`src/rtl/alu_operand_stage_if.sv`:
```
// Handshake bundle around the ALU operand stage: decode request, writeback bypass, ALU result, ALU-side issue.
// master = surrounding pipeline (decode, ALU, writeback); slave = the operand stage. ALU_OP_AMT sets the op width.
`ifndef ALU_OP_AMT
`define ALU_OP_AMT 8
`endif

interface alu_operand_stage_if #(
  parameter int data_bus_size = 8,
  parameter int reg_addr_size = 3
);
  localparam int op_size = $clog2(`ALU_OP_AMT);

  logic                     flush;
  logic                     in_valid;
  logic                     in_ready;
  logic [op_size-1:0]       in_op;
  logic [reg_addr_size-1:0] in_rs_a;
  logic [reg_addr_size-1:0] in_rs_b;
  logic [data_bus_size-1:0] in_rf_a;
  logic [data_bus_size-1:0] in_rf_b;
  logic                     in_use_imm;
  logic [data_bus_size-1:0] in_imm;
  logic [reg_addr_size-1:0] in_rd;
  logic                     in_wr_en;
  logic [data_bus_size-1:0] alu_result;
  logic                     wb_wr_en;
  logic [reg_addr_size-1:0] wb_rd;
  logic [data_bus_size-1:0] wb_data;
  logic                     out_valid;
  logic                     out_ready;
  logic [data_bus_size-1:0] out_a;
  logic [data_bus_size-1:0] out_b;
  logic [op_size-1:0]       out_op;
  logic [reg_addr_size-1:0] out_rd;
  logic                     out_wr_en;

  modport master (
    output flush, in_valid, in_op, in_rs_a, in_rs_b, in_rf_a, in_rf_b,
           in_use_imm, in_imm, in_rd, in_wr_en, alu_result,
           wb_wr_en, wb_rd, wb_data, out_ready,
    input  in_ready, out_valid, out_a, out_b, out_op, out_rd, out_wr_en
  );

  modport slave (
    input  flush, in_valid, in_op, in_rs_a, in_rs_b, in_rf_a, in_rf_b,
           in_use_imm, in_imm, in_rd, in_wr_en, alu_result,
           wb_wr_en, wb_rd, wb_data, out_ready,
    output in_ready, out_valid, out_a, out_b, out_op, out_rd, out_wr_en
  );
endinterface

```
`src/rtl/alu_operand_stage.sv`:
```
// Operand-select pipeline register feeding the ALU; EX/WB hazard resolution, bypass when FORWARDING_EN is defined.
// Latency: 1 cycle accept -> out_valid, 1 instr/cycle when out_ready=1 and no hazard.
// Backpressure: holds all outputs while out_ready=0; in_ready drops on full-and-stalled, hazard or flush.
`ifndef ALU_OP_AMT
`define ALU_OP_AMT 8
`endif

module alu_operand_stage #(
  parameter int data_bus_size = 8,
  parameter int reg_addr_size = 3
) (
  input logic                clk,
  input logic                rst_n,
  alu_operand_stage_if.slave bus
);
  localparam int op_size = $clog2(`ALU_OP_AMT);

  typedef enum logic {
    EMPTY = 1'b0,
    FULL  = 1'b1
  } state_t;

  typedef struct packed {
    logic [data_bus_size-1:0] a;
    logic [data_bus_size-1:0] b;
    logic [op_size-1:0]       op;
    logic [reg_addr_size-1:0] rd;
    logic                     wr_en;
  } held_t;

  state_t state, state_nxt;
  held_t  held, held_nxt;

  logic                     can_load;
  logic                     accept;
  logic                     hazard;
  logic                     ex_match_a, ex_match_b;
  logic                     wb_match_a, wb_match_b;
  logic [data_bus_size-1:0] opnd_a, opnd_b;

  // B matches are masked by in_use_imm: rs_b is a don't-care for immediate forms.
  assign ex_match_a = (state == FULL) & held.wr_en & (held.rd == bus.in_rs_a);
  assign ex_match_b = (state == FULL) & held.wr_en & (held.rd == bus.in_rs_b) & ~bus.in_use_imm;
  assign wb_match_a = bus.wb_wr_en & (bus.wb_rd == bus.in_rs_a);
  assign wb_match_b = bus.wb_wr_en & (bus.wb_rd == bus.in_rs_b) & ~bus.in_use_imm;

`ifdef FORWARDING_EN
  // EX wins over WB: it is the younger write to the same register.
  always_comb begin
    opnd_a = bus.in_rf_a;
    if (ex_match_a)      opnd_a = bus.alu_result;
    else if (wb_match_a) opnd_a = bus.wb_data;

    opnd_b = bus.in_rf_b;
    if (bus.in_use_imm)  opnd_b = bus.in_imm;
    else if (ex_match_b) opnd_b = bus.alu_result;
    else if (wb_match_b) opnd_b = bus.wb_data;
  end

  // alu_result is only final once the held instruction is leaving.
  assign hazard = (ex_match_a | ex_match_b) & ~bus.out_ready;
`else
  logic unused_bypass;

  assign opnd_a        = bus.in_rf_a;
  assign opnd_b        = bus.in_use_imm ? bus.in_imm : bus.in_rf_b;
  assign hazard        = ex_match_a | ex_match_b | wb_match_a | wb_match_b;
  assign unused_bypass = ^{bus.alu_result, bus.wb_data};
`endif

  assign can_load     = (state == EMPTY) | bus.out_ready;
  assign bus.in_ready = can_load & ~hazard & ~bus.flush;
  assign accept       = bus.in_valid & bus.in_ready;

  always_ff @(posedge clk or negedge rst_n) begin
    if (!rst_n) begin
      state <= EMPTY;
    end else begin
      state <= state_nxt;
    end
  end

  always_comb begin
    state_nxt = state;
    case (state)
      EMPTY:   if (accept) state_nxt = FULL;
      FULL:    if (!accept && bus.out_ready) state_nxt = EMPTY;
      default: state_nxt = EMPTY;
    endcase
    if (bus.flush) state_nxt = EMPTY;
  end

  // Payload only moves on accept; while EMPTY it keeps the last value.
  always_comb begin
    held_nxt = held;
    if (accept) begin
      held_nxt.a     = opnd_a;
      held_nxt.b     = opnd_b;
      held_nxt.op    = bus.in_op;
      held_nxt.rd    = bus.in_rd;
      held_nxt.wr_en = bus.in_wr_en;
    end
  end

  always_ff @(posedge clk or negedge rst_n) begin
    if (!rst_n) begin
      held <= '0;
    end else begin
      held <= held_nxt;
    end
  end

  assign bus.out_valid = (state == FULL);
  assign bus.out_a     = held.a;
  assign bus.out_b     = held.b;
  assign bus.out_op    = held.op;
  assign bus.out_rd    = held.rd;
  assign bus.out_wr_en = held.wr_en;

  hold_under_stall: assert property (@(posedge clk) disable iff (!rst_n)
    (state == FULL) && !bus.out_ready && !bus.flush |=> (state == FULL) && $stable(held));

  no_accept_on_flush: assert property (@(posedge clk) disable iff (!rst_n)
    bus.flush |-> !bus.in_ready);

endmodule

```
`src/flat_wrapper.sv`:
```
// flat-port wrapper written by rule: the top's interface ports become plain ports
module alu_operand_stage_flat 
#(
  parameter int data_bus_size = 8,
  parameter int reg_addr_size = 3
)
  (clk, rst_n, bus_flush, bus_in_valid, bus_in_op, bus_in_rs_a, bus_in_rs_b, bus_in_rf_a, bus_in_rf_b, bus_in_use_imm, bus_in_imm, bus_in_rd, bus_in_wr_en, bus_alu_result, bus_wb_wr_en, bus_wb_rd, bus_wb_data, bus_out_ready, bus_in_ready, bus_out_valid, bus_out_a, bus_out_b, bus_out_op, bus_out_rd, bus_out_wr_en);
  alu_operand_stage_if #(.data_bus_size(data_bus_size), .reg_addr_size(reg_addr_size)) bus_i ();
  input logic clk;
  input logic rst_n;
  input wire logic [$bits(bus_i.flush)-1:0] bus_flush;
  input wire logic [$bits(bus_i.in_valid)-1:0] bus_in_valid;
  input wire logic [$bits(bus_i.in_op)-1:0] bus_in_op;
  input wire logic [$bits(bus_i.in_rs_a)-1:0] bus_in_rs_a;
  input wire logic [$bits(bus_i.in_rs_b)-1:0] bus_in_rs_b;
  input wire logic [$bits(bus_i.in_rf_a)-1:0] bus_in_rf_a;
  input wire logic [$bits(bus_i.in_rf_b)-1:0] bus_in_rf_b;
  input wire logic [$bits(bus_i.in_use_imm)-1:0] bus_in_use_imm;
  input wire logic [$bits(bus_i.in_imm)-1:0] bus_in_imm;
  input wire logic [$bits(bus_i.in_rd)-1:0] bus_in_rd;
  input wire logic [$bits(bus_i.in_wr_en)-1:0] bus_in_wr_en;
  input wire logic [$bits(bus_i.alu_result)-1:0] bus_alu_result;
  input wire logic [$bits(bus_i.wb_wr_en)-1:0] bus_wb_wr_en;
  input wire logic [$bits(bus_i.wb_rd)-1:0] bus_wb_rd;
  input wire logic [$bits(bus_i.wb_data)-1:0] bus_wb_data;
  input wire logic [$bits(bus_i.out_ready)-1:0] bus_out_ready;
  output wire logic [$bits(bus_i.in_ready)-1:0] bus_in_ready;
  output wire logic [$bits(bus_i.out_valid)-1:0] bus_out_valid;
  output wire logic [$bits(bus_i.out_a)-1:0] bus_out_a;
  output wire logic [$bits(bus_i.out_b)-1:0] bus_out_b;
  output wire logic [$bits(bus_i.out_op)-1:0] bus_out_op;
  output wire logic [$bits(bus_i.out_rd)-1:0] bus_out_rd;
  output wire logic [$bits(bus_i.out_wr_en)-1:0] bus_out_wr_en;
  assign bus_i.flush = bus_flush;
  assign bus_i.in_valid = bus_in_valid;
  assign bus_i.in_op = bus_in_op;
  assign bus_i.in_rs_a = bus_in_rs_a;
  assign bus_i.in_rs_b = bus_in_rs_b;
  assign bus_i.in_rf_a = bus_in_rf_a;
  assign bus_i.in_rf_b = bus_in_rf_b;
  assign bus_i.in_use_imm = bus_in_use_imm;
  assign bus_i.in_imm = bus_in_imm;
  assign bus_i.in_rd = bus_in_rd;
  assign bus_i.in_wr_en = bus_in_wr_en;
  assign bus_i.alu_result = bus_alu_result;
  assign bus_i.wb_wr_en = bus_wb_wr_en;
  assign bus_i.wb_rd = bus_wb_rd;
  assign bus_i.wb_data = bus_wb_data;
  assign bus_i.out_ready = bus_out_ready;
  assign bus_in_ready = bus_i.in_ready;
  assign bus_out_valid = bus_i.out_valid;
  assign bus_out_a = bus_i.out_a;
  assign bus_out_b = bus_i.out_b;
  assign bus_out_op = bus_i.out_op;
  assign bus_out_rd = bus_i.out_rd;
  assign bus_out_wr_en = bus_i.out_wr_en;
  alu_operand_stage #(.data_bus_size(data_bus_size), .reg_addr_size(reg_addr_size)) u_core (.clk(clk), .rst_n(rst_n), .bus(bus_i));
endmodule
```
`config.mk`:
```
export PLATFORM = ihp-sg13g2
export DESIGN_NAME = alu_operand_stage_flat
export DESIGN_NICKNAME = d
export VERILOG_FILES = /design/src/rtl/alu_operand_stage_if.sv /design/src/rtl/alu_operand_stage.sv /design/src/flat_wrapper.sv
export SDC_FILE = /design/constraint.sdc
export NUM_CORES = 1
export LEC_CHECK = 0
export BUFFER_PORTS_ARGS = -buffer_cell sg13g2_buf_2
export CAP_MARGIN = 20
export CORE_MARGIN = 20
export CORE_UTILIZATION = 47
export DETAILED_ROUTE_END_ITERATION = 7
export MAX_ROUTING_LAYER = Metal4
export PLACE_DENSITY = 0.95
export SLEW_MARGIN = 20
export SYNTH_ARGS = -nofsm -noshare
export SYNTH_HDL_FRONTEND = slang
export SYNTH_SLANG_ARGS = --single-unit
```
`constraint.sdc`:
```
create_clock -name clk -period 3.95 [get_ports clk]
set_clock_uncertainty 0.15 [all_clocks]
set_input_delay 0.395 -clock clk [delete_from_list [all_inputs] [get_ports clk]]
set_output_delay 0.395 -clock clk [all_outputs]
set_load 0.02 [all_outputs]
```
==> out/results.ini, run 1 <==
[critical_path]
cpMaxStageDelayCell=buf_1
startpoint_type=primary input
rrSetupSlack_ns=2.21
crit_path_frequent_cell=buf_1
cp_num_buf_inv=3
r2r_start=u_core.bus.out_rd[2]
reg2reg_to=u_core.bus.out_op[1]
worstSetupPathType=primary input to register
crit_fanout=8
cpPeakStageDelay_ns=0.24
cp.required_ns=3.87
crit_family=buffers and inverters
reg2regPathDepth=7
cp_cell_sequence=buf_2 -> xor2_1 -> or4_1 -> nand4_1 -> nor2_2 -> buf_1 -> buf_1 -> mux2_1
crit_path_start=bus_in_rs_b[2]
cp-end-kind=register
crit_arrival_ns=1.66
cp.depth=8

[routing]
dr.first_iter.drc_count=36
drc_errors=0
dr_wl_metal3_um=2442
viasPerCell=5.259
wl_metal4_um=35
wl_per_cell_um=28.38
postRouteAntennaNets=0
num_vias=873
drt-metal2-wl_um=2233
drt-total-wl_um=4711
dr.pass1.iters=4

[worst_hold_path]
min_from=u_core.bus.out_a[5]
min_to=u_core.bus.out_a[5]
hold_path_depth=1
hold_class=register to register

[sta]
drv_slew=0
tightest_slew_ns=0.2490
fmax_mhz=575.0
setup_tns_ns=0
fin_crit_sh_pct=44.03
hold_violations=0
setup_violations=0
drv_fanout=0
final.min_clock_period_ns=1.739
slew_headroom_pct=90.07
rsz0062_at_grt=no

[pwr]
irDropWorstVdd_mv=1.659
powerDensity_mw_per_mm2=220.7
power.total_mw=0.6244
p_leak_nw=117.4

[grt]
gr-total-overflow=0
grt_pass1_wl_um=7293
grt_max_degree=9
grt_usage_pct=7.925
antenna_found_initial=0
grt_pass1_vias=1060

[clock_tree]
cts-root-buf=buf_2
cts_buffers=5
clk_path_buf_depth=2
cts_resized=0
cts_tree=done
postCtsSetupRepairBufs=0
cts.sinks=24
hold_buffers=0
h-tree-depth=2
worstSkewPairLatency_ns=0.18
clk_pin_slew_ns=0.06

[synth]
synth_nets=149
synth_seq_area_share_pct=53.91
synth_cells=86
synth_ff_type=dfrbpq_1
yosys-top-cells-area=dfrbpq_1, mux2_1, mux2_2
yosysWarnings=1
synth_cell_types=19
syn_avg_cell_area_um2=25.36
yosysTopAreaCellShare_pct=53.91
synth_area_mm2=0.002181
synth_top_cell_by_area=dfrbpq_1
ys_seq_elements=24

[floorplan]
die_w_um=108.1
start_util_pct=50.15
core-area_mm2=0.004349
io_pins=88
rows=17
dieArea_mm2=0.01169
die_h_um=108.1
nWellTaps=0

[finish]
nets=231
nFillCells=203
syn_to_final_growth_pct=29.70
antennaDiodeCount=0
layout-drive-gt1-share_pct=53.01

[placed_design]
place_congestion=0.7465
dp_hpwl_um=4147
portBuffers=71

[status]
outcome=finished, final reports clean

[job]
drv_cap=0

cells in the final DEF (no fill, tap or decap), drive strengths merged:
cell type | netlist | layout
buf | 3 | 83
mux2 | 31 | 31
dfrbpq | 24 | 24
xnor2 | 9 | 9
nand4 | 4 | 4
xor2 | 3 | 3
and2 | 2 | 2
nor2 | 2 | 2
nor2b | 1 | 1
nand2 | 1 | 1
inv | 1 | 1
nand3b | 1 | 1
or4 | 1 | 1
nand2b | 1 | 1
nand3 | 1 | 1
o21ai | 1 | 1
cells in the mapped netlist, types with 2 or more instances:
master,count
and2_1,2
mux2_2,11
xnor2_1,9
xor2_1,3
mux2_1,20
buf_8,2
dfrbpq_1,24
nand4_1,4
sequential cells by signal (all words and copies together), names as in the netlist:
signal / cells
u_core.bus.out_op: 3
u_core.bus.out_b: 8
u_core.bus.out_rd: 3
u_core.bus.out_valid: 1
u_core.bus.out_wr_en: 1
u_core.bus.out_a: 8
power breakdown:
| part | switching (mW) | internal, mW | total (mW) |
|---|---|---|---|
| Sequential | 0.0192 | 0.387 | 0.406 |
| Clock | 0.0431 | 0.0253 | 0.0684 |
| Combinational | 0.0699 | 0.0800 | 0.150 |
| Total | 0.132 | 0.492 | 0.624 |
layout make-up:
cell class | instances | area (um2) | area share (%)
inverter | 1 | 5.443 | 0.1924
clock buffer | 5 | 45.36 | 1.604
timing repair buffer | 78 | 694.9 | 24.57
multi-input combinational | 58 | 907.2 | 32.07
sequential | 24 | 1176 | 41.57
routing by layer:
layer | share of wire [%] | vias up | global-route usage, %
Metal5 | 0 | - | -
Metal4 | 0.74 | 0 | 0
Metal3 | 52 | 6 | 10.44
Metal2 | 47 | 381 | 12.46
Metal1 | - | 486 | -
cell families (layout without fill, tap and decap cells):
logic type | after synthesis | in the layout | share of synthesized area, %
flops | 24 | 24 | 53.91
mux | 31 | 31 | 26.71
buf+inv | 4 | 84 | 4.493
xor+xnor | 12 | 12 | 7.987
compound gates | 1 | 1 | 0.4160
simple gates | 14 | 14 | 6.489
worst max path at each step:
stage	endpoint	slack [ns]
after global routing	u_core.bus.out_a[4]	2.09
final	u_core.bus.out_op[1]	2.21
after floorplan	bus_in_ready	2.43
after CTS	u_core.bus.out_op[1]	2.21
after detailed placement	u_core.bus.out_op[0]	2.01
after global placement	u_core.bus.out_a[4]	2.06
stage by stage:
stage               hold slack (ns)  util, %  cells  instance area [um2]  setup WS, ns
detailed placement           0.1588    64.00    161                 2783         2.006
global placement             0.1578    64.00    161                 2783         2.060
finish                       0.1746    65.04    166                 2829         2.211
floorplan                    0.2109        -     86                 2181         2.435
global route                 0.1874    65.04    166                 2829         2.091
CTS                          0.1786    65.04    166                 2829         2.205
(Power assumes the default switching activity.)
==> run 2: changes to the inputs <==
- ABC_AREA: not set -> 1
- CORE_ASPECT_RATIO: not set -> 1.5
- CORE_UTILIZATION: 47 -> 41
- PLACE_DENSITY: 0.95 -> 0.87
- clock period: 3.95 -> 1.6 ns (I/O delays scaled with it)
==> out/results.ini, run 2 <==
[status]
outcome=finished, final reports clean

[routing]
postRouteAntennaNets=0
wl_per_cell_um=25.25
viasPerCell=5.463
drc_errors=0
drt-total-wl_um=6059
dr.pass1.iters=4
num_vias=1311
dr.first_iter.drc_count=80

[synth]
synth_ff_type=dfrbpq_1
synth_cell_types=19
ys_seq_elements=24
synth_area_mm2=0.002380
yosysTopAreaCellShare_pct=49.39
synth_commonest_cells=nand2_1, dfrbpq_1, nand4_1, mux2_1, buf_1
syn_avg_cell_area_um2=16.53
yosysWarnings=1
synth_top_cell_by_area=dfrbpq_1
synth_nets=207
yosys-top-cells-area=dfrbpq_1, nand2_1, nand4_1
synth_cells=144
synth_seq_area_share_pct=49.39
yosysMostFrequentCell=nand2_1

[clock_tree]
h-tree-depth=2
cts-root-buf=buf_4
worstSkewPairLatency_ns=0.18
cts_buffers=5
postCtsSetupRepairBufs=0
clk_pin_slew_ns=0.04
cts_tree=done
hold_buffers=12
cts_resized=0
clk_path_buf_depth=2
cts.sinks=24

[floorplan]
die_w_um=102.2
rows=23
nWellTaps=0
die_h_um=133.3
start_util_pct=44.22
io_pins=88
core-area_mm2=0.005383
dieArea_mm2=0.01363

[grt]
grt_pass1_wl_um=8913
grt_pass1_vias=1269
grt_usage_pct=8.710
antenna_found_initial=0
gr-total-overflow=0
grt_max_degree=9

[sta]
final.min_clock_period_ns=1.457
rsz0062_at_grt=no
hold_violations=0
drv_slew=0
slew_headroom_pct=90.30
fin_crit_sh_pct=91.09
hold_ws_ns=0.002339
setup_violations=0
drv_fanout=0
fmax_mhz=686.1
setup_tns_ns=0
tightest_slew_ns=0.2433

[critical_path]
cp.required_ns=1.29
crit_path_start=u_core.bus.out_rd[2]
cp-end-kind=primary output
reg2regPathDepth=9
r2r_start=u_core.bus.out_rd[2]
rrSetupSlack_ns=0.19
crit_end=bus_in_ready
startpoint_type=register
crit_arrival_ns=1.15
crit_fanout=6
worstSetupPathType=register to primary output
reg2reg_to=u_core.bus.out_a[1]

[job]
drv_cap=0

[pwr]
powerDensity_mw_per_mm2=477.8
irDropWorstVdd_mv=3.218
p_leak_nw=148.8

[finish]
layout-drive-gt1-share_pct=32.50
nFillCells=304
syn_to_final_growth_pct=38.41
antennaDiodeCount=0
nets=305
final_common_cell=buf_2
mostFrequentLayoutCells=buf_2, nand2_1, dfrbpq_1, nand4_1, buf_1

[worst_hold_path]
hold_class=primary input to register
hold_path_depth=3

[placed_design]
place_congestion=0.6425
dp_hpwl_um=4987
portBuffers=71

run 2: worst max-delay path, cell delays in order, from the launching register on:
cell and delay [ns]:
dfrbpq_1 0.23, xor2_1 0.12, nor2_1 0.05, nand2_1 0.04, nand2_1 0.07, a21oi_2 0.10
buf_1 0.15, and2_1 0.11, buf_2 0.10
run 2: layer usage:
layer	up-vias	wire [um]	global-route usage (%)	part of all wire, %
Metal5	-	0	-	0
Metal4	0	198	0	3.3
Metal3	23	2052	7.420	34
Metal2	586	3808	19.20	63
Metal1	702	-	-	-
run 2: cell families after synthesis:
kind of cell	synth area share, %
simple gates	30.87
compound gates	0.9909
flops	49.39
xor+xnor	6.707
mux	6.098
buf+inv	5.945
run 2: worst min path at each step:
stage / slack [ns] / startpoint / endpoint
after CTS: 0.00006 / bus_in_rf_a[6] / u_core.bus.out_a[6]
after global placement: 0.12 / u_core.bus.out_op[1] / u_core.bus.out_op[1]
final: 0.002 / bus_in_rf_a[6] / u_core.bus.out_a[6]
after global routing: 0.002 / bus_in_op[0] / u_core.bus.out_op[0]
after floorplan: 0.06 / bus_flush / u_core.bus.out_valid
after detailed placement: 0.13 / u_core.bus.out_op[2] / u_core.bus.out_op[2]
run 2: layout make-up:
cell class / instances / area, um2 / share of cell area [%]
multi-input combinational: 108 / 1063 / 32.27
sequential: 24 / 1176 / 35.68
timing repair buffer: 102 / 978.0 / 29.68
inverter: 1 / 5.443 / 0.1652
clock buffer: 5 / 72.58 / 2.203
run 2: metrics by stage:
step                area, um2  setup slack [ns]  std cells  util [%]  total power, mW
floorplan                2380            0.3527        144         -            1.171
global placement         3026            0.2422        223     56.22            1.325
detailed placement       3026            0.2082        223     56.22            1.336
CTS                      3295            0.1269        240     61.21            1.587
global route             3295           0.03734        240     61.21            1.646
finish                   3295            0.1426        240     61.21            1.574
run 2: power by group:
part,switching [mW],internal [mW]
registers,0.0390,0.939
logic,0.194,0.168
clock network,0.120,0.115
==> run 3: changes to the inputs <==
- BUFFER_PORTS_ARGS: -buffer_cell sg13g2_buf_2 -> not set
- CORE_ASPECT_RATIO: 1.5 -> not set
- CORE_UTILIZATION: 41 -> 55
- DONT_BUFFER_PORTS: not set -> 1
- PLACE_DENSITY: 0.87 -> 0.85
- REMOVE_ABC_BUFFERS: not set -> 1
==> out/results.ini, run 3 (synthesis results as in run 2) <==
[status]
outcome=finished, final reports clean

[placed_design]
place_congestion=0.7126
place_area_mm2=0.002317
dp_hpwl_um=4222
portBuffers=0

[worst_hold_path]
hold_class=primary input to register

[floorplan]
die_w_um=105.8
die_h_um=105.8
core-area_mm2=0.003948
start_util_pct=60.29
nWellTaps=0
io_pins=88
dieArea_mm2=0.01119
rows=16

[critical_path]
crit_fanout=7
crit_arrival_ns=1.44
worstSetupPathType=register to register
cp-end-kind=register
cp.required_ns=1.53
startpoint_type=register

[sta]
fmax_mhz=662.9
drv_fanout=0
setup_violations=0
slew_headroom_pct=90.56
tightest_slew_ns=0.2367
hold_violations=0
drv_slew=0
rsz0062_at_grt=no
final.min_clock_period_ns=1.508
fin_crit_sh_pct=94.28

[routing]
dr.pass1.iters=4
num_vias=1140
viasPerCell=6.333
postRouteAntennaNets=0
dr_wl_metal3_um=2503
drc_errors=0
drt-total-wl_um=5753
wl_metal4_um=114
drt-metal2-wl_um=3134
wl_per_cell_um=31.96
dr.first_iter.drc_count=52

[clock_tree]
h-tree-depth=2
cts.sinks=24
cts_buffers=5
clk_pin_slew_ns=0.07
clk_path_buf_depth=2
worstSkewPairLatency_ns=0.19
cts_tree=done
cts-root-buf=buf_2

[grt]
antenna_found_initial=0
gr-total-overflow=0
grt_pass1_vias=1127
grt_max_degree=25
grt_pass1_wl_um=8316
grt_usage_pct=9.821

[pwr]
p_leak_nw=88.09
irDropWorstVdd_mv=6.229
powerDensity_mw_per_mm2=509.9
power.total_mw=1.427

[finish]
final_common_cell=nand2_1
fin_util_pct=70.91
antennaDiodeCount=0
nets=245
mostFrequentLayoutCells=nand2_1, nand4_1, dlygate4sd3_1, dfrbpq_1, buf_1
nFillCells=188
layout-drive-gt1-share_pct=6.111
stdcell_area_mm2=0.002800
syn_to_final_growth_pct=17.61

[job]
drv_cap=0

## run 3: cell type report
class                           instances  area [um2]  share of cell area (%)
Inverter                                1       5.443                  0.1944
Timing Repair Buffer                   42       504.4                   18.02
Clock buffer                            5       45.36                   1.620
Sequential cell                        24        1181                   42.19
Multi-Input combinational cell        108        1063                   37.98
## run 3: metrics by stage
step,cells,setup WS (ns),hold slack [ns],TNS (ns)
floorplan,133,-0.1816,0.06272,-4.347
global placement,143,0.1376,0.06392,0
detailed placement,143,0.08160,0.06529,0
CTS,170,0.008031,0.03707,0
global route,180,0.006351,0.02961,0
finish,180,0.09150,0.04370,0
## run 3: repair_timing
action | 4_1_cts | 5_1_grt
hold buffers | 22 | 0
hold endpoints to repair | 48 | 0
gates resized for setup | 2 | 3
pin swaps | 0 | 2
setup endpoints to repair | 1 | 23
setup buffers | 0 | 3
## run 3: path summary, 6_finish.rpt
path | startpoint | end | slack, ns | cells past startpoint
worst max-delay path | u_core.bus.out_rd[2] | u_core.bus.out_rd[2] | 0.09 | 8
worst min-delay path | bus_in_imm[5] | u_core.bus.out_b[5] | 0.04 | 3
worst max register to register | u_core.bus.out_rd[2] | u_core.bus.out_rd[2] | 0.09 | 8
worst min register to register | u_core.bus.out_a[5] | u_core.bus.out_a[5] | 0.22 | 2
max in group asynchronous | rst_n | u_core.bus.out_a[0] | 0.55 | 3
min in group asynchronous | rst_n | u_core.bus.out_valid | 0.45 | 2
## run 3: power breakdown
part	internal (mW)	total, mW	switching, mW
Clock	0.0626	0.177	0.114
Sequential	0.939	1.06	0.117
Combinational	0.100	0.194	0.0939
Total	1.10	1.43	0.326
## run 3: per-layer routing
metal	up-vias	global-route usage [%]	share of wire, %
Metal1	580	-	-
Metal2	538	18.94	54
Metal3	22	10.21	44
Metal4	0	0.1774	2.0
Metal5	-	-	0
## run 3: worst max-delay path, cell delays in order, from the launching register on
cell and delay, ns:
dfrbpq_2 0.26, xor2_1 0.14, nor2_1 0.05, nand2_1 0.04, nand2_1 0.06, a21oi_2 0.15, nand4_1 0.11, dlygate4sd3_1 0.41
nand2_1 0.04
